This design was run with a modified .lib file in place of the original IHP SG13G2 PDK's. Gate delays, capacitances and power were changed (see the excerpt below), so these are not the results of the original IHP SG13G2. The PDK's .lef, .gds and wire RC files are unchanged.

`config.mk`:
```
export PLATFORM = ihp-sg13g2
export DESIGN_NAME = cache_ctrl_fsm_flat
export DESIGN_NICKNAME = d
export VERILOG_FILES = /design/src/rtl/cache_ctrl_fsm_if.sv /design/src/rtl/cache_ctrl_fsm.sv /design/src/flat_wrapper.sv
export SDC_FILE = /design/constraint.sdc
export NUM_CORES = 2
export LEC_CHECK = 0
export BUFFER_PORTS_ARGS = -buffer_cell sg13g2_buf_4
export CAP_MARGIN = 20
export CORE_MARGIN = 17
export CORE_UTILIZATION = 50
export DETAILED_ROUTE_END_ITERATION = 10
export LIB_FILES = /design/modified/sg13g2_stdcell_typ_1p20V_25C.lib
export PLACE_DENSITY = 0.8
export SLEW_MARGIN = 20
export SYNTH_ARGS = -nofsm -noshare
export SYNTH_HDL_FRONTEND = slang
export SYNTH_SLANG_ARGS = --single-unit
export TNS_END_PERCENT = 20
```
`constraint.sdc`:
```
create_clock -name clk -period 4.1 [get_ports clk]
set_input_delay 1.025 -clock clk [delete_from_list [all_inputs] [get_ports clk]]
set_output_delay 1.025 -clock clk [all_outputs]
set_load 0.05 [all_outputs]
```
`src/rtl/cache_ctrl_fsm_if.sv`:
```
// rtl/cache_ctrl_fsm_if.sv - CPU, data-array and memory signal bundle for the cache controller
interface cache_ctrl_fsm_if #(
  parameter int IDX_W  = 6,
  parameter int OFF_W  = 3,
  parameter int DATA_W = 64
);
  logic              cpu_req;
  logic              cpu_we;
  logic [31:0]       cpu_addr;
  logic [7:0]        cpu_wdata;
  logic              flush;
  logic              cpu_ready;
  logic              cpu_hit;
  logic [IDX_W-1:0]  arr_index;
  logic              arr_way;
  logic [OFF_W-1:0]  arr_offset;
  logic              arr_we;
  logic [DATA_W-1:0] arr_wdata;
  logic              mem_req;
  logic              mem_we;
  logic [31:0]       mem_addr;
  logic [7:0]        mem_wdata;
  logic              mem_ack;
  logic [DATA_W-1:0] mem_rdata;

  modport master (
    input  cpu_req, cpu_we, cpu_addr, cpu_wdata, flush, mem_ack, mem_rdata,
    output cpu_ready, cpu_hit, arr_index, arr_way, arr_offset, arr_we, arr_wdata,
    output mem_req, mem_we, mem_addr, mem_wdata
  );

  modport slave (
    output cpu_req, cpu_we, cpu_addr, cpu_wdata, flush, mem_ack, mem_rdata,
    input  cpu_ready, cpu_hit, arr_index, arr_way, arr_offset, arr_we, arr_wdata,
    input  mem_req, mem_we, mem_addr, mem_wdata
  );
endinterface

```
`src/rtl/cache_ctrl_fsm.sv`:
```
// rtl/cache_ctrl_fsm.sv - 2-way set-associative cache controller: lookup, refill, write-through, flush
module cache_ctrl_fsm #(
  parameter int TAG_W  = 23,
  parameter int IDX_W  = 6,
  parameter int OFF_W  = 3,
  parameter int DATA_W = 64
) (
  input  logic           clk,
  input  logic           reset,
  cache_ctrl_fsm_if.master bus
);
  localparam int SETS = 1 << IDX_W;

  typedef enum logic [2:0] {
    S_IDLE, S_LOOKUP, S_MEM_RD, S_FILL, S_MEM_WR, S_FLUSH, S_DONE
  } state_t;

  state_t            r_state;
  state_t            w_next;

  logic [31:0]       r_addr;
  logic              r_we;
  logic [7:0]        r_wdata;
  logic              r_hit;
  logic              r_way;
  logic [DATA_W-1:0] r_arr_wdata;

  logic [TAG_W-1:0]  r_tag   [SETS][2];
  logic [1:0]        r_valid [SETS];
  logic [SETS-1:0]   r_lru;

  logic [IDX_W-1:0]  w_idx;
  logic [TAG_W-1:0]  w_tag;
  logic [OFF_W-1:0]  w_off;
  logic              w_hit0;
  logic              w_hit1;
  logic              w_hit;
  logic              w_hit_way;
  logic              w_victim;

  assign w_idx  = r_addr[OFF_W +: IDX_W];
  assign w_tag  = r_addr[31 -: TAG_W];
  assign w_off  = r_addr[OFF_W-1:0];
  assign w_hit0 = r_valid[w_idx][0] && (r_tag[w_idx][0] == w_tag);
  assign w_hit1 = r_valid[w_idx][1] && (r_tag[w_idx][1] == w_tag);
  assign w_hit  = w_hit0 | w_hit1;
  // Way 0 takes priority when both ways match.
  assign w_hit_way = ~w_hit0;
  assign w_victim  = !r_valid[w_idx][0] ? 1'b0 :
                     !r_valid[w_idx][1] ? 1'b1 : r_lru[w_idx];

  always_ff @(posedge clk) begin
    if (reset) begin
      r_state <= S_IDLE;
    end else begin
      r_state <= w_next;
    end
  end

  always_comb begin
    w_next = r_state;
    case (r_state)
      S_IDLE: begin
        if (bus.flush) begin
          w_next = S_FLUSH;
        end else if (bus.cpu_req) begin
          w_next = S_LOOKUP;
        end
      end
      S_LOOKUP: begin
        if (r_we) begin
          w_next = S_MEM_WR;
        end else if (w_hit) begin
          w_next = S_DONE;
        end else begin
          w_next = S_MEM_RD;
        end
      end
      S_MEM_RD: if (bus.mem_ack) w_next = S_FILL;
      S_FILL:   w_next = S_DONE;
      S_MEM_WR: if (bus.mem_ack) w_next = S_DONE;
      S_FLUSH:  w_next = S_DONE;
      S_DONE:   w_next = S_IDLE;
      default:  w_next = S_IDLE;
    endcase
  end

  always_ff @(posedge clk) begin
    if (reset) begin
      r_addr      <= '0;
      r_we        <= 1'b0;
      r_wdata     <= '0;
      r_hit       <= 1'b0;
      r_way       <= 1'b0;
      r_arr_wdata <= '0;
      r_lru       <= '0;
      for (int i = 0; i < SETS; i++) begin
        r_valid[i] <= 2'b00;
      end
    end else begin
      case (r_state)
        S_IDLE: begin
          if (!bus.flush && bus.cpu_req) begin
            r_addr  <= bus.cpu_addr;
            r_we    <= bus.cpu_we;
            r_wdata <= bus.cpu_wdata;
          end
        end
        S_LOOKUP: begin
          r_hit <= w_hit;
          if (r_we) begin
            r_way <= w_hit_way;
            // Write-invalidate: stores never allocate and drop a matching line.
            if (w_hit) begin
              r_valid[w_idx][w_hit_way] <= 1'b0;
            end
          end else if (w_hit) begin
            r_way        <= w_hit_way;
            r_lru[w_idx] <= ~w_hit_way;
          end else begin
            r_way <= w_victim;
          end
        end
        S_MEM_RD: begin
          if (bus.mem_ack) begin
            r_arr_wdata <= bus.mem_rdata;
          end
        end
        S_FILL: begin
          r_valid[w_idx][r_way] <= 1'b1;
          r_lru[w_idx]          <= ~r_way;
        end
        S_FLUSH: begin
          r_hit <= 1'b0;
          for (int i = 0; i < SETS; i++) begin
            r_valid[i] <= 2'b00;
          end
        end
        default: ;
      endcase
    end
  end

  // Tags need no reset: a line is only consulted when its valid bit is set.
  always_ff @(posedge clk) begin
    if (!reset && r_state == S_FILL) begin
      r_tag[w_idx][r_way] <= w_tag;
    end
  end

  always_comb begin
    bus.cpu_ready  = 1'b0;
    bus.cpu_hit    = 1'b0;
    bus.arr_index  = '0;
    bus.arr_way    = 1'b0;
    bus.arr_offset = '0;
    bus.arr_we     = 1'b0;
    bus.arr_wdata  = r_arr_wdata;
    bus.mem_req    = 1'b0;
    bus.mem_we     = 1'b0;
    bus.mem_addr   = '0;
    bus.mem_wdata  = '0;
    case (r_state)
      S_LOOKUP: begin
        bus.arr_index  = w_idx;
        bus.arr_offset = w_off;
        bus.arr_way    = w_hit ? w_hit_way : w_victim;
      end
      S_MEM_RD: begin
        bus.arr_index  = w_idx;
        bus.arr_offset = w_off;
        bus.arr_way    = r_way;
        bus.mem_req    = 1'b1;
        bus.mem_addr   = {r_addr[31:OFF_W], {OFF_W{1'b0}}};
      end
      S_FILL: begin
        bus.arr_index  = w_idx;
        bus.arr_offset = w_off;
        bus.arr_way    = r_way;
        bus.arr_we     = 1'b1;
      end
      S_MEM_WR: begin
        bus.arr_index  = w_idx;
        bus.arr_offset = w_off;
        bus.arr_way    = r_way;
        bus.mem_req    = 1'b1;
        bus.mem_we     = 1'b1;
        bus.mem_addr   = r_addr;
        bus.mem_wdata  = r_wdata;
      end
      S_DONE: begin
        bus.cpu_ready  = 1'b1;
        bus.cpu_hit    = r_hit;
        bus.arr_index  = w_idx;
        bus.arr_offset = w_off;
        bus.arr_way    = r_way;
      end
      default: ;
    endcase
  end
endmodule

```
`src/flat_wrapper.sv`:
```
// flat-port wrapper written by rule: the top's interface ports become plain ports
module cache_ctrl_fsm_flat 
#(
  parameter int TAG_W  = 23,
  parameter int IDX_W  = 6,
  parameter int OFF_W  = 3,
  parameter int DATA_W = 64
)
  (clk, reset, bus_cpu_req, bus_cpu_we, bus_cpu_addr, bus_cpu_wdata, bus_flush, bus_mem_ack, bus_mem_rdata, bus_cpu_ready, bus_cpu_hit, bus_arr_index, bus_arr_way, bus_arr_offset, bus_arr_we, bus_arr_wdata, bus_mem_req, bus_mem_we, bus_mem_addr, bus_mem_wdata);
  cache_ctrl_fsm_if #(.IDX_W(IDX_W), .OFF_W(OFF_W), .DATA_W(DATA_W)) bus_i ();
  input  logic clk;
  input  logic reset;
  input wire logic [$bits(bus_i.cpu_req)-1:0] bus_cpu_req;
  input wire logic [$bits(bus_i.cpu_we)-1:0] bus_cpu_we;
  input wire logic [$bits(bus_i.cpu_addr)-1:0] bus_cpu_addr;
  input wire logic [$bits(bus_i.cpu_wdata)-1:0] bus_cpu_wdata;
  input wire logic [$bits(bus_i.flush)-1:0] bus_flush;
  input wire logic [$bits(bus_i.mem_ack)-1:0] bus_mem_ack;
  input wire logic [$bits(bus_i.mem_rdata)-1:0] bus_mem_rdata;
  output wire logic [$bits(bus_i.cpu_ready)-1:0] bus_cpu_ready;
  output wire logic [$bits(bus_i.cpu_hit)-1:0] bus_cpu_hit;
  output wire logic [$bits(bus_i.arr_index)-1:0] bus_arr_index;
  output wire logic [$bits(bus_i.arr_way)-1:0] bus_arr_way;
  output wire logic [$bits(bus_i.arr_offset)-1:0] bus_arr_offset;
  output wire logic [$bits(bus_i.arr_we)-1:0] bus_arr_we;
  output wire logic [$bits(bus_i.arr_wdata)-1:0] bus_arr_wdata;
  output wire logic [$bits(bus_i.mem_req)-1:0] bus_mem_req;
  output wire logic [$bits(bus_i.mem_we)-1:0] bus_mem_we;
  output wire logic [$bits(bus_i.mem_addr)-1:0] bus_mem_addr;
  output wire logic [$bits(bus_i.mem_wdata)-1:0] bus_mem_wdata;
  assign bus_i.cpu_req = bus_cpu_req;
  assign bus_i.cpu_we = bus_cpu_we;
  assign bus_i.cpu_addr = bus_cpu_addr;
  assign bus_i.cpu_wdata = bus_cpu_wdata;
  assign bus_i.flush = bus_flush;
  assign bus_i.mem_ack = bus_mem_ack;
  assign bus_i.mem_rdata = bus_mem_rdata;
  assign bus_cpu_ready = bus_i.cpu_ready;
  assign bus_cpu_hit = bus_i.cpu_hit;
  assign bus_arr_index = bus_i.arr_index;
  assign bus_arr_way = bus_i.arr_way;
  assign bus_arr_offset = bus_i.arr_offset;
  assign bus_arr_we = bus_i.arr_we;
  assign bus_arr_wdata = bus_i.arr_wdata;
  assign bus_mem_req = bus_i.mem_req;
  assign bus_mem_we = bus_i.mem_we;
  assign bus_mem_addr = bus_i.mem_addr;
  assign bus_mem_wdata = bus_i.mem_wdata;
  cache_ctrl_fsm #(.TAG_W(TAG_W), .IDX_W(IDX_W), .OFF_W(OFF_W), .DATA_W(DATA_W)) u_core (.clk(clk), .reset(reset), .bus(bus_i));
endmodule
```
`ihp-sg13g2_excerpts/config.mk`:
```
# From ihp-sg13g2/config.mk (excerpt)
# A value set with ?= is a default, which the design's own settings replace.
export DONT_USE_CELLS += \
sg13g2_lgcp_1 \
sg13g2_sighold \
sg13g2_slgcp_1 \
sg13g2_dfrbp_2
export MIN_ROUTING_LAYER    ?= Metal2
export MAX_ROUTING_LAYER    ?= Metal5
```
`ihp-sg13g2_excerpts/tech.lef`:
```
# From ihp-sg13g2/lef/sg13g2_tech.lef (excerpt)
LAYER Metal1
  TYPE ROUTING ;
  DIRECTION HORIZONTAL ;
  PITCH 0.42 ;
  WIDTH 0.16 ;
END Metal1
LAYER Metal2
  TYPE ROUTING ;
  DIRECTION VERTICAL ;
  PITCH 0.48 ;
  WIDTH 0.20 ;
END Metal2
LAYER Metal3
  TYPE ROUTING ;
  DIRECTION HORIZONTAL ;
  PITCH 0.42 ;
  WIDTH 0.20 ;
END Metal3
LAYER Metal4
  TYPE ROUTING ;
  DIRECTION VERTICAL ;
  PITCH 0.48 ;
  WIDTH 0.20 ;
END Metal4
LAYER Metal5
  TYPE ROUTING ;
  DIRECTION HORIZONTAL ;
  PITCH 0.42 ;
  WIDTH 0.20 ;
END Metal5
# From ihp-sg13g2/lef/sg13g2_stdcell.lef (excerpt)
SITE CoreSite
  CLASS CORE ;
  SIZE 0.48 BY 3.78 ;
END CoreSite
```
`ihp-sg13g2_excerpts/setRC.tcl`:
```
# From ihp-sg13g2/setRC.tcl (excerpt)
# Resistance in kohm and capacitance in pF, per um of wire. Final timing uses extracted values instead.
set_layer_rc -layer Metal2 -resistance 2.53519E-03 -capacitance 1.69121E-04
set_layer_rc -layer Metal3 -resistance 1.54329E-03 -capacitance 1.82832E-04
set_layer_rc -layer Metal4 -resistance 6.31424E-04 -capacitance 1.66454E-04
set_layer_rc -layer Metal5 -resistance 6.84051E-04 -capacitance 8.57431E-05
set_wire_rc -signal -resistance 2.07259E-03 -capacitance 1.73072E-04
set_wire_rc -clock -resistance 2.48603E-03 -capacitance 1.44812E-04
```
`ihp-sg13g2_excerpts/modified/cells.lib`:
```
/* Modified .lib (not the original IHP SG13G2 values) */
/* Excerpt of the modified library that the flow read. Cells: for some kinds of gate, the type with
   the most total area after synthesis. It also covers part of the worst setup path after synthesis.
   Some of that path's arcs have their delay table, with only the index points near the path's slews
   and loads. Of an arc's conditions, only those that set its delay on the path are kept. Further
   tables are examples, with their first few index points only. Everything else is left out. */
/* /design/modified/sg13g2_stdcell_typ_1p20V_25C.lib (modified) */
library (sg13g2_stdcell_typ_1p20V_25C) {
  delay_model : table_lookup;
  capacitive_load_unit (1,pf);
  leakage_power_unit : "1pW";
  time_unit : "1ns";
  voltage_unit : "1V";
  nom_voltage : 1.2;
  power_lut_template (POWER_7x7ds1) {
    variable_1 : input_transition_time;
    variable_2 : total_output_net_capacitance;
  }
  lu_table_template (TIMING_DELAY_7x7ds1) {
    variable_1 : input_net_transition;
    variable_2 : total_output_net_capacitance;
  }
  power_lut_template (passive_POWER_7x1ds1) {
    variable_1 : input_transition_time;
  }
  cell (sg13g2_a21oi_1) {
    area : 9.072;
    pin (Y) {
      direction : "output";
      function : "!((A1*A2)+B1)";
      timing () {
        related_pin : "A1";
        timing_sense : negative_unate;
        timing_type : combinational;
        cell_fall (TIMING_DELAY_7x7ds1) {
          index_1 ("0.0186, 0.0966");
          index_2 ("0.001, 0.0234");
          values ( \
            "0.049359, 0.167846", \
            "0.0857907, 0.220359" \
          );
        }
      }
    }
    pin (A1) {
      direction : "input";
      capacitance : 0.00295364;
    }
    pin (A2) {
      direction : "input";
      capacitance : 0.0029885;
    }
    pin (B1) {
      direction : "input";
      capacitance : 0.00282072;
    }
  }
  cell (sg13g2_a22oi_1) {
    area : 10.8486;
    cell_leakage_power : 154.14;
    pin (Y) {
      direction : "output";
      function : "!((A1*A2)+(B1*B2))";
    }
    pin (A1) {
      direction : "input";
      capacitance : 0.00304154;
    }
    pin (A2) {
      direction : "input";
      capacitance : 0.00303378;
    }
    pin (B1) {
      direction : "input";
      capacitance : 0.00297711;
    }
    pin (B2) {
      direction : "input";
      capacitance : 0.00295508;
    }
  }
  cell (sg13g2_and2_1) {
    area : 9.072;
    cell_leakage_power : 107.336;
    pin (X) {
      direction : "output";
      function : "(A*B)";
      timing () {
        related_pin : "A";
        timing_sense : positive_unate;
        timing_type : combinational;
        cell_rise (TIMING_DELAY_7x7ds1) {
          index_1 ("0.0186, 0.0966");
          index_2 ("0.001, 0.0234, 0.039");
          values ( \
            "0.0729272, 0.14859, 0.196664", \
            "0.108336, 0.18507, 0.233059" \
          );
        }
      }
    }
    pin (A) {
      direction : "input";
      capacitance : 0.00300022;
    }
    pin (B) {
      direction : "input";
      capacitance : 0.00299262;
    }
  }
  cell (sg13g2_buf_1) {
    area : 7.2576;
    cell_leakage_power : 78.3251;
    pin (X) {
      direction : "output";
      function : "A";
    }
    pin (A) {
      direction : "input";
      capacitance : 0.00248973;
    }
  }
  cell (sg13g2_buf_8) {
    area : 23.5872;
    pin (X) {
      direction : "output";
      function : "A";
      timing () {
        related_pin : "A";
        timing_sense : positive_unate;
        timing_type : combinational;
        cell_rise (TIMING_DELAY_7x7ds1) {
          index_1 ("0.0186, 0.0966, 0.174");
          index_2 ("0.001, 0.1872");
          values ( \
            "0.0709554, 0.163463", \
            "0.118972, 0.212973", \
            "0.150211, 0.246705" \
          );
        }
      }
    }
    pin (A) {
      direction : "input";
      capacitance : 0.00942236;
    }
  }
  cell (sg13g2_dfrbpq_1) {
    area : 48.9888;
    cell_leakage_power : 520.726;
    pin (Q) {
      direction : "output";
      function : "IQ";
      timing () {
        related_pin : "CLK";
        timing_sense : non_unate;
        timing_type : rising_edge;
        cell_rise (TIMING_DELAY_7x7ds1) {
          index_1 ("0.0186, 0.0966, 0.174");
          index_2 ("0.001, 0.0234, 0.039");
          values ( \
            "0.281362, 0.398801, 0.47677", \
            "0.348989, 0.467464, 0.545641", \
            "0.395194, 0.51345, 0.591608" \
          );
        }
      }
    }
    pin (CLK) {
      direction : "input";
      capacitance : 0.00368367;
      internal_power () {
        rise_power (passive_POWER_7x1ds1) {
          index_1 ("0.0186, 0.0966, 0.174");
          values ( \
            "0.0102735, 0.00991427, 0.00993882" \
          );
        }
      }
    }
    pin (D) {
      direction : "input";
      capacitance : 0.00188809;
    }
    pin (RESET_B) {
      direction : "input";
      capacitance : 0.00676526;
    }
    ff (IQ,IQN) {
      clear : "RESET_B'";
      clocked_on : "CLK";
      next_state : "D";
    }
  }
  cell (sg13g2_inv_1) {
    area : 5.4432;
    cell_leakage_power : 62.3732;
    pin (Y) {
      direction : "output";
      function : "!(A)";
      timing () {
        related_pin : "A";
        timing_sense : negative_unate;
        timing_type : combinational;
        cell_rise (TIMING_DELAY_7x7ds1) {
          index_1 ("0.0186, 0.0966");
          index_2 ("0.001, 0.0234, 0.039");
          values ( \
            "0.0368108, 0.151965, 0.229365", \
            "0.0713018, 0.228008, 0.308492" \
          );
        }
      }
    }
    pin (A) {
      direction : "input";
      capacitance : 0.00430117;
    }
  }
  cell (sg13g2_mux2_1) {
    area : 18.144;
    cell_leakage_power : 201.998;
    pin (X) {
      direction : "output";
      function : "(!S*A0)+(S*A1)";
      internal_power () {
        related_pin : "S";
        rise_power (POWER_7x7ds1) {
          index_1 ("0.0186, 0.0966");
          index_2 ("0.001, 0.0234, 0.039");
          values ( \
            "0.0108014, 0.0112543, 0.011287", \
            "0.0106927, 0.0111226, 0.0111921" \
          );
        }
      }
    }
    pin (A0) {
      direction : "input";
      capacitance : 0.0035313;
    }
    pin (A1) {
      direction : "input";
      capacitance : 0.00366345;
    }
    pin (S) {
      direction : "input";
      capacitance : 0.00641389;
    }
  }
  cell (sg13g2_mux4_1) {
    area : 38.1024;
    pin (X) {
      direction : "output";
      function : "(A0*(!S0*!S1))+(A1*(S0*!S1))+(A2*(!S0*S1))+(A3*(S0*S1))";
      timing () {
        related_pin : "S0";
        timing_sense : negative_unate;
        timing_type : combinational;
        when : "(A2 * !A3 * S1)";
        cell_fall (TIMING_DELAY_7x7ds1) {
          index_1 ("0.0186, 0.0966");
          index_2 ("0.001, 0.0234");
          values ( \
            "0.376032, 0.532253", \
            "0.452446, 0.608396" \
          );
        }
      }
    }
    pin (A0) {
      direction : "input";
      capacitance : 0.00353365;
    }
    pin (A1) {
      direction : "input";
      capacitance : 0.00350487;
    }
    pin (A2) {
      direction : "input";
      capacitance : 0.00353193;
    }
    pin (A3) {
      direction : "input";
      capacitance : 0.00361037;
    }
    pin (S0) {
      direction : "input";
      capacitance : 0.010476;
    }
    pin (S1) {
      direction : "input";
      capacitance : 0.00637292;
    }
  }
  cell (sg13g2_nand2_1) {
    area : 7.2576;
    cell_leakage_power : 89.3702;
    pin (Y) {
      direction : "output";
      function : "!(A*B)";
      internal_power () {
        related_pin : "B";
        rise_power (POWER_7x7ds1) {
          index_1 ("0.0186, 0.0966");
          index_2 ("0.001, 0.0234");
          values ( \
            "0.0033184, 0.00356939", \
            "0.00305888, 0.00333781" \
          );
        }
      }
    }
    pin (A) {
      direction : "input";
      capacitance : 0.00357855;
    }
    pin (B) {
      direction : "input";
      capacitance : 0.00369287;
    }
  }
  cell (sg13g2_nand4_1) {
    area : 10.8864;
    pin (Y) {
      direction : "output";
      function : "!(A*B*C*D)";
      timing () {
        related_pin : "C";
        timing_sense : negative_unate;
        timing_type : combinational;
        cell_fall (TIMING_DELAY_7x7ds1) {
          index_1 ("0.0186, 0.0966, 0.174");
          index_2 ("0.001, 0.0234, 0.039");
          values ( \
            "0.0863168, 0.280254, 0.413787", \
            "0.114276, 0.312941, 0.446928", \
            "0.133812, 0.341355, 0.476099" \
          );
        }
      }
    }
    pin (A) {
      direction : "input";
      capacitance : 0.00356008;
    }
    pin (B) {
      direction : "input";
      capacitance : 0.00373282;
    }
    pin (C) {
      direction : "input";
      capacitance : 0.00375605;
    }
    pin (D) {
      direction : "input";
      capacitance : 0.00371918;
    }
  }
  cell (sg13g2_nor2_1) {
    area : 7.2576;
    cell_leakage_power : 68.8265;
    pin (Y) {
      direction : "output";
      function : "!(A+B)";
      timing () {
        related_pin : "B";
        timing_sense : negative_unate;
        timing_type : combinational;
        cell_fall (TIMING_DELAY_7x7ds1) {
          index_1 ("0.0186, 0.0966");
          index_2 ("0.001, 0.0234, 0.039");
          values ( \
            "0.0289591, 0.0973376, 0.142839", \
            "0.0570194, 0.158111, 0.207492" \
          );
        }
      }
    }
    pin (A) {
      direction : "input";
      capacitance : 0.00377044;
    }
    pin (B) {
      direction : "input";
      capacitance : 0.00361963;
    }
  }
  cell (sg13g2_o21ai_1) {
    area : 9.072;
    cell_leakage_power : 105.111;
    pin (Y) {
      direction : "output";
      function : "!((A1+A2)*B1)";
      timing () {
        related_pin : "A1";
        timing_sense : negative_unate;
        timing_type : combinational;
        cell_rise (TIMING_DELAY_7x7ds1) {
          index_1 ("0.0186, 0.0966, 0.174");
          index_2 ("0.0234, 0.039, 0.0648, 0.108");
          values ( \
            "0.268352, 0.397181, 0.609622, 0.965718", \
            "0.307238, 0.436406, 0.649147, 1.00497", \
            "0.340518, 0.470159, 0.683152, 1.03897" \
          );
        }
      }
    }
    pin (A1) {
      direction : "input";
      capacitance : 0.00337155;
    }
    pin (A2) {
      direction : "input";
      capacitance : 0.0033406;
    }
    pin (B1) {
      direction : "input";
      capacitance : 0.00320963;
    }
  }
  cell (sg13g2_or2_1) {
    area : 9.072;
    cell_leakage_power : 93.0649;
    pin (X) {
      direction : "output";
      function : "(A+B)";
    }
    pin (A) {
      direction : "input";
      capacitance : 0.00308594;
    }
    pin (B) {
      direction : "input";
      capacitance : 0.0028714;
    }
  }
  cell (sg13g2_or4_1) {
    area : 14.5152;
    pin (X) {
      direction : "output";
      function : "(A+B+C+D)";
      timing () {
        related_pin : "D";
        timing_sense : positive_unate;
        timing_type : combinational;
        cell_fall (TIMING_DELAY_7x7ds1) {
          index_1 ("0.0186, 0.0966");
          index_2 ("0.001, 0.0234");
          values ( \
            "0.254698, 0.411665", \
            "0.301503, 0.45911" \
          );
        }
      }
    }
    pin (A) {
      direction : "input";
      capacitance : 0.00323481;
    }
    pin (B) {
      direction : "input";
      capacitance : 0.00312144;
    }
    pin (C) {
      direction : "input";
      capacitance : 0.00308049;
    }
    pin (D) {
      direction : "input";
      capacitance : 0.00297786;
    }
  }
  cell (sg13g2_tiehi) {
    area : 7.2576;
    cell_leakage_power : 44.7109;
    pin (L_HI) {
      direction : "output";
      function : "1";
    }
  }
  cell (sg13g2_xnor2_1) {
    area : 14.5152;
    cell_leakage_power : 140.232;
    pin (Y) {
      direction : "output";
      function : "!(A^B)";
    }
    pin (A) {
      direction : "input";
      capacitance : 0.00798294;
    }
    pin (B) {
      direction : "input";
      capacitance : 0.0072254;
    }
  }
  cell (sg13g2_xor2_1) {
    area : 14.5152;
    pin (X) {
      direction : "output";
      function : "(A^B)";
      timing () {
        related_pin : "B";
        timing_sense : positive_unate;
        timing_type : combinational;
        when : "!A";
        cell_rise (TIMING_DELAY_7x7ds1) {
          index_1 ("0.174, 0.3294, 0.6408");
          index_2 ("0.001, 0.0234");
          values ( \
            "0.184829, 0.374396", \
            "0.230411, 0.420443", \
            "0.294541, 0.488331" \
          );
        }
      }
    }
    pin (A) {
      direction : "input";
      capacitance : 0.00815828;
    }
    pin (B) {
      direction : "input";
      capacitance : 0.00729257;
    }
  }
}
```
Results with the modified .lib:
# Word level (Yosys, flattened, before mapping)

Memories as Yosys holds them, arrays and structs flattened. A register that Yosys moved wholly into a read port is not among the register bits.
Index checks and enable logic that the tools add are counted.
Widths: inputs -> output; s select.

Add/sub/neg operators: 0
Bitwise logic cells: 70
Multipliers: 0
Divide/modulo/power cells: 0
Equality and inequality tests: 13
Reductions and logical operators: 22
Shifts and indexed selects: 0
$lt $le $gt $ge: 8
Mux-type cells: 124

Operators with widths:

| operator           | count |
|---|---|
| $mux 2             | 68 |
| $bwmux 64          | 2 |
| $mux 64            | 2 |
| $pmux 64 s2        | 1 |
| $or 1x1->1         | 67 |
| $pmux 32 s2        | 1 |
| $eq 23x23->1       | 2 |
| $mux 46            | 1 |
| $mux 6             | 6 |
| $mux 1             | 26 |
| $demux 23 s1       | 1 |
| $mux 23            | 1 |
| $mux 3             | 7 |
| $pmux 3 s5         | 1 |
| $eq 3x3->1 const B | 3 |
| $logic_and 1x1->1  | 8 |
| $mux 8             | 1 |
| $lt 6x7->1 const B | 1 |
| $bmux 1 s6         | 1 |
| $demux 1 s6        | 1 |
| $eq 3x2->1 const B | 2 |
| $ge 6x1->1 const B | 1 |
| $ne 2x2->1 const B | 3 |
| $reduce_and 3->1   | 2 |
| 18 further kinds   | 28 |

Output and inout port bits: 119
Memory bits (writable): 3072
Flip-flop bits (word level): 174
ROM bits: 0
Memories kept: 2
Word-level logic and storage cells: 247
Bits in latches: 0

Memory list:

| name           | depth | bits a word | rd ports | clocked after Yosys merged registers in | write ports | line                 | RTL |
|---|---|---|---|---|---|---|---|
| u_core.r_tag   | 64    | 46          | 1        | 1                                       | 1           | cache_ctrl_fsm.sv:28 | `logic [TAG_W-1:0] r_tag [SETS][2];` |
| u_core.r_valid | 64    | 2           | 1        | 1                                       | 64          | cache_ctrl_fsm.sv:29 | `logic [1:0] r_valid [SETS];` |

# Longest topological paths before layout

Word-level depth: 11
Depth in mapped cells: 23
Mapped depth without buffers: 11

# Worst setup path after synthesis

Ideal clock, no wire load.

Kind: reg-to-output
Start: register with a tool-made name
End: output port bus_arr_way
Slack: -0.632 ns
Stages on the path, launching flop included: 18
Buffers on the path: 7
Data arrival time: 3.707 ns
Cells stage by stage: dfrbpq_1 > buf_16 > buf_16 > buf_8 > buf_8 > buf_8 > mux4_1 > a22oi_1 > a21oi_1 > nor4_1 > xor2_1 > nand4_1 > or4_1 > nor2_2 > buf_8 > buf_8 > nor2_1 > o21ai_1

RTL lines:

| element       | line               | RTL |
|---|---|---|
| end, declared | flat_wrapper.sv:23 | `output wire logic [$bits(bus_i.arr_way)-1:0] bus_arr_way;` |

# Cells and area after synthesis, for the excerpt's cell types

Cells by type:

| cell type                     | count | area of all instances (µm²) |
|---|---|---|
| dfrbpq_1                      | 3252  | 159311.6 |
| mux2_1                        | 2868  | 52037.0 |
| mux4_1                        | 756   | 28805.4 |
| nand2_1                       | 814   | 5907.7 |
| buf_1                         | 715   | 5189.2 |
| buf_8                         | 180   | 4245.7 |
| nor2_1                        | 435   | 3157.1 |
| a22oi_1                       | 279   | 3026.8 |
| o21ai_1                       | 323   | 2930.3 |
| a21oi_1                       | 225   | 2041.2 |
| and2_1                        | 96    | 870.9 |
| inv_1                         | 84    | 457.2 |
| nand4_1                       | 35    | 381.0 |
| xnor2_1                       | 25    | 362.9 |
| xor2_1                        | 13    | 188.7 |
| or2_1                         | 13    | 117.9 |
| or4_1                         | 4     | 58.1 |
| tiehi                         | 1     | 7.3 |
| types not in the excerpt (18) | 1110  | 14085.2 |
| all cells                     | 11228 | 283181.0 |

# Slew, load and delay along the worst setup path after synthesis

Ideal clock, no wire load.

Kind: reg-to-output
Launch clock arrival: 0.0000 ns

Arc by arc:

| cell type | pins     | edges        | input transition (ns) | fanout | load capacitance (pF) | cell delay (ns) | output arrival (ns) |
|---|---|---|---|---|---|---|---|
| dfrbpq_1  | CLK to Q | rise to rise | 0.0000                | 1      | 0.0191                | 0.3598          | 0.3598 |
| buf_16    | A to X   | rise to rise | 0.1557                | 4      | 0.0668                | 0.1597          | 0.5195 |
| buf_16    | A to X   | rise to rise | 0.0463                | 10     | 0.1219                | 0.1187          | 0.6382 |
| buf_8     | A to X   | rise to rise | 0.0570                | 9      | 0.1066                | 0.1474          | 0.7856 |
| buf_8     | A to X   | rise to rise | 0.0844                | 10     | 0.1219                | 0.1724          | 0.9580 |
| buf_8     | A to X   | rise to rise | 0.0944                | 10     | 0.1188                | 0.1771          | 1.1350 |
| mux4_1    | S0 to X  | rise to fall | 0.0928                | 1      | 0.0030                | 0.4626          | 1.5976 |
| a22oi_1   | A2 to Y  | fall to rise | 0.0745                | 1      | 0.0029                | 0.1180          | 1.7156 |
| a21oi_1   | A1 to Y  | rise to fall | 0.0905                | 1      | 0.0034                | 0.0972          | 1.8128 |
| nor4_1    | D to Y   | fall to rise | 0.0659                | 1      | 0.0074                | 0.2156          | 2.0285 |
| xor2_1    | B to X   | rise to rise | 0.2478                | 1      | 0.0039                | 0.2310          | 2.2594 |
| nand4_1   | C to Y   | rise to fall | 0.1087                | 1      | 0.0028                | 0.1338          | 2.3933 |
| or4_1     | D to X   | fall to fall | 0.0962                | 2      | 0.0139                | 0.3918          | 2.7851 |
| nor2_2    | B to Y   | fall to rise | 0.1390                | 1      | 0.0096                | 0.1220          | 2.9071 |
| buf_8     | A to X   | rise to rise | 0.1057                | 5      | 0.0455                | 0.1452          | 3.0523 |
| buf_8     | A to X   | rise to rise | 0.0500                | 10     | 0.0320                | 0.1058          | 3.1581 |
| nor2_1    | B to Y   | rise to fall | 0.0390                | 1      | 0.0033                | 0.0441          | 3.2022 |
| o21ai_1   | A1 to Y  | fall to rise | 0.0522                | 1      | 0.0500                | 0.5047          | 3.7069 |

Data arrival time: 3.7069 ns
Data required time: 3.0750 ns
Slack: -0.6319 ns

Results with the modified .lib:
==> results_dict.tcl <==
set metrics [dict create \
    timing.setup.critical_path_class "flop to primary output" \
    headroom_to_the_max_slew_limit_pct 54.8 \
    fillCellCount 24700 \
    tapcell.inserted 0 \
    synthToLayoutAreaGrowth_pct 25.3 \
    synth_top_cell_area_share_pct 56.3 \
    tritoncts "built" \
    nets 17800 \
    setup_viol 197 \
    clock_power_share_pct 45.3 \
    synth.lib_cells_used.distinct 36 \
    clock_latency_ps 670 \
    die_x_um 787 \
    max-clock-path-buffers 4 \
    wl_per_cell_um 41.2 \
    final_layout_size_suffix_gt1_share_pct 10.8 \
    power_per_cell_area_nw_per_um2 236 \
    drt-pass1-iter-count 7 \
    numClockSinks 3252 \
    cellLeakagePower_uw 12.6 \
    max_slew.worst_pin.slew_ps 1130 \
    routability_congestion_estimate 0.602 \
    post-synth-top-area-cell "dfrbpq_1" \
    floorplan.initialDensity_pct 50.3 \
    failed_checks "max-fanout violations, negative setup slack" \
    timing_max_transition_violations_final 0 \
    min_period_ps 6390 \
    die-area_um2 619000 \
    grt_start_max_net_pins 9 \
    worst_slack_ps -2290 \
    fin_clk_skew_ps 30.9 \
    drv_fanout 1 \
    groute.usage.overall_pct 14.6 \
    die_h_um 787 \
    grt-ovfl-total 0 \
    cap_viol_max_count 0 \
    core_area_um2 563000 \
    synth_cells 11200 \
    number_of_levels_the_h_tree_was_split_into 6 \
    hold_bufs_at_cts 0 \
    post_detailed_routing_wire_length_mm 731 \
    detailedRoute.firstIterationViolations 9292 \
    result_of_the_run "complete, but fails checks" \
    synth-seq-cells 3252 \
    yosysSeqAreaShare_pct 56.3 \
    synth.cell_area_um2 283000 \
    switchingPower_uw 14400 \
    peak_vdd_ir_uv 15400 \
    dpl.hpwl_mm 563 \
    route.detailed.drc 0 \
    p_total_uw 83800 \
    first_global_vias 115000 \
    path_clk_slew_ps 30 \
    setup_repair_after_global_routing_missed_its_margin "true" \
    number_of_vias_after_detailed_routing 114000 \
    grt_antenna_before_repair 11 \
    power.internal_uw 69400 \
    pwr-share-seq_pct 47.8 \
    worstPathArrival_ps 5370 \
    min_path_type "flop to flop" \
    timing.critical_path.to_type "primary output" \
    fin_worst_hold_slack_ps 492 \
    pin_count 229 \
    numCtsBuffers 480 \
    power.share.combinational_pct 6.9 \
    worst-endpoint-required_ps 3070 \
    cts_root_buf "buf_16" \
    io_buffers 228 \
    avgSynthCellArea_um2 25.2 \
    fmax_mhz 156 \
    critPathLaunchType "flop" \
    yosys_warning_total 1 \
    routed_via_count_divided_by_cell_count 6.43 \
    min_period_over_period_pct 156 \
    timing_hold_violations_final 0 \
    grt_first_pass_wirelength_mm 1020 \
    detail-route-antenna-nets 0 \
    floorplan.rows 198 \
    worstPathMaxFanout 8 \
    synth.top_cells.by_area "dfrbpq_1, mux2_1, mux4_1" \
    p_sw_share_pct 17.1 \
]
[layer usage]
metal	vias up	wire (µm)	GRT usage, %
Metal5	-	4800	0.249
Metal1	53900	-	-
Metal4	306	51600	1.65
Metal3	5272	331000	24.1
Metal2	54500	343000	33.2
[timing repair]
| item | CTS | global route |
|---|---|---|
| endpoints found under the setup margin | 219 | 221 |
| pin swaps | 38 | 29 |
| resized for setup | 165 | 58 |
| setup buffers | 38 | 12 |
| endpoints found under the hold margin | 0 | 0 |
[state kept, by name, indices dropped and copies added, names as in the netlist, named ones only]
| register | cells |
|---|---|
| u_core.r_valid | 128 |
| u_core.r_hit | 1 |
| u_core.r_state | 3 |
| u_core.r_addr | 32 |
| u_core.r_way | 1 |
| u_core.r_wdata | 8 |
| u_core.r_we | 1 |
| u_core.r_tag | 2944 |
| u_core.r_lru | 64 |
| u_core.bus.arr_wdata | 64 |
[power groups by stage]
stage	Sequential (µW)	Clock, µW	Combinational [µW]
after global routing	40000	38800	6020
after CTS	40100	37700	5600
final	40100	38000	5810
after detailed placement	40500	0	5420
after floorplan	40500	0	3700
after global placement	40500	0	5390
[cells in the mapped netlist, drive strengths merged]
master and count:
nand3b 13, a21o 76, dfrbpq 3252, tiehi 1, nand2b 114, inv 87, mux2 2868, nor4 92
and3 11, nor3 42, xor2 13, mux4 756, a21oi 225, or3 6, nand2 814, a221oi 182
or4 4, buf 1320, nand4 35, nor2b 51, and2 96, xnor2 25, or2 13, nor2 439
a22oi 279, and4 5, nand3 86, o21ai 323
[critical path, cell delays in order, from the launching register on]
cell      delay, ps
dfrbpq_2        380
buf_8           150
buf_16          130
buf_8           150
buf_4           200
buf_2           290
mux4_1          590
mux2_1          300
o21ai_1         350
a221oi_1        170
xor2_1          210
nor4_1          270
nand4_1         290
nor2_2          190
buf_8           170
nor2_2           90
o21ai_1         350
buf_4           270
buf_16          120
[layout make-up]
cell class	instances	area, µm²	area share [%]
Multi-Input combinational cell	6568	108000	30.4
Timing Repair Buffer	4048	39800	11.2
Antenna cell	4	21.8	0.00613
Sequential cell	3252	159000	44.9
Clock inverter	2	14.5	0.00409
Tie cell	3252	23600	6.65
Inverter	87	486	0.137
Clock buffer	521	23600	6.66
[path summary, 6_finish.rpt]
kind / from / slack (ps) / cells past startpoint / to
min: u_core.r_tag[13][41] / 490 / 2 / u_core.r_tag[13][41]
max reg2reg: flop / -1290 / 21 / u_core.r_valid[56][0]
max: flop / -2290 / 18 / bus_arr_way
min reg2reg: u_core.r_tag[13][41] / 490 / 2 / u_core.r_tag[13][41]
[kinds of logic (layout without fill, tap and decap cells)]
kind of cell,after synthesis,count (layout),synth area share (%)
multiplexers,3624,3624,28.5
XOR/XNOR,38,38,0.195
AO/OA/AOI/OAI,1085,1085,4.10
buffers and inverters,1407,4658,5.71
other,1,3256,0.00256
flip-flops,3252,3252,56.3
AND/OR/NAND/NOR,1821,1821,5.18
[metrics by stage]
stage | cell area (µm²) | utilization [%] | TNS (ps) | std cells | worst slack (ps)
after floorplan | 307000 | - | -495 | 14500 | -495
after global placement | 330000 | 58.5 | -284660 | 17200 | -1880
after detailed placement | 330000 | 58.5 | -332430 | 17200 | -2430
after CTS | 355000 | 63.0 | -279180 | 17700 | -2330
after global routing | 355000 | 63.0 | -256270 | 17700 | -2620
final | 355000 | 63.0 | -212370 | 17700 | -2290
[placed cells by master, fill, tap and decap left out, types with 4 or more instances in the layout]
cell,synthesis,routed
nor4_1,89,66
inv_1,84,84
nor2_1,435,428
a21o_1,76,76
buf_2,312,503
a21oi_2,0,7
buf_4,55,542
nor2_2,4,11
buf_8,180,228
nor2b_1,51,49
a21oi_1,225,218
nand3_1,86,86
a22oi_1,279,279
a221oi_1,182,182
mux4_1,756,756
o21ai_1,323,323
or2_1,13,12
nand2_1,814,811
nor4_2,3,26
or4_1,4,4
nand3b_1,13,13
xor2_1,13,13
buf_1,715,2726
xnor2_1,25,25
dfrbpq_1,3252,3249
antennanp,0,4
nand2b_1,114,114
and4_1,5,5
buf_16,58,570
mux2_2,0,4
mux2_1,2868,2864
tiehi,1,3252
nor3_1,42,41
and3_1,11,11
nand4_1,35,35
and2_1,96,95
or3_1,6,6
(Power assumes the default switching activity.)
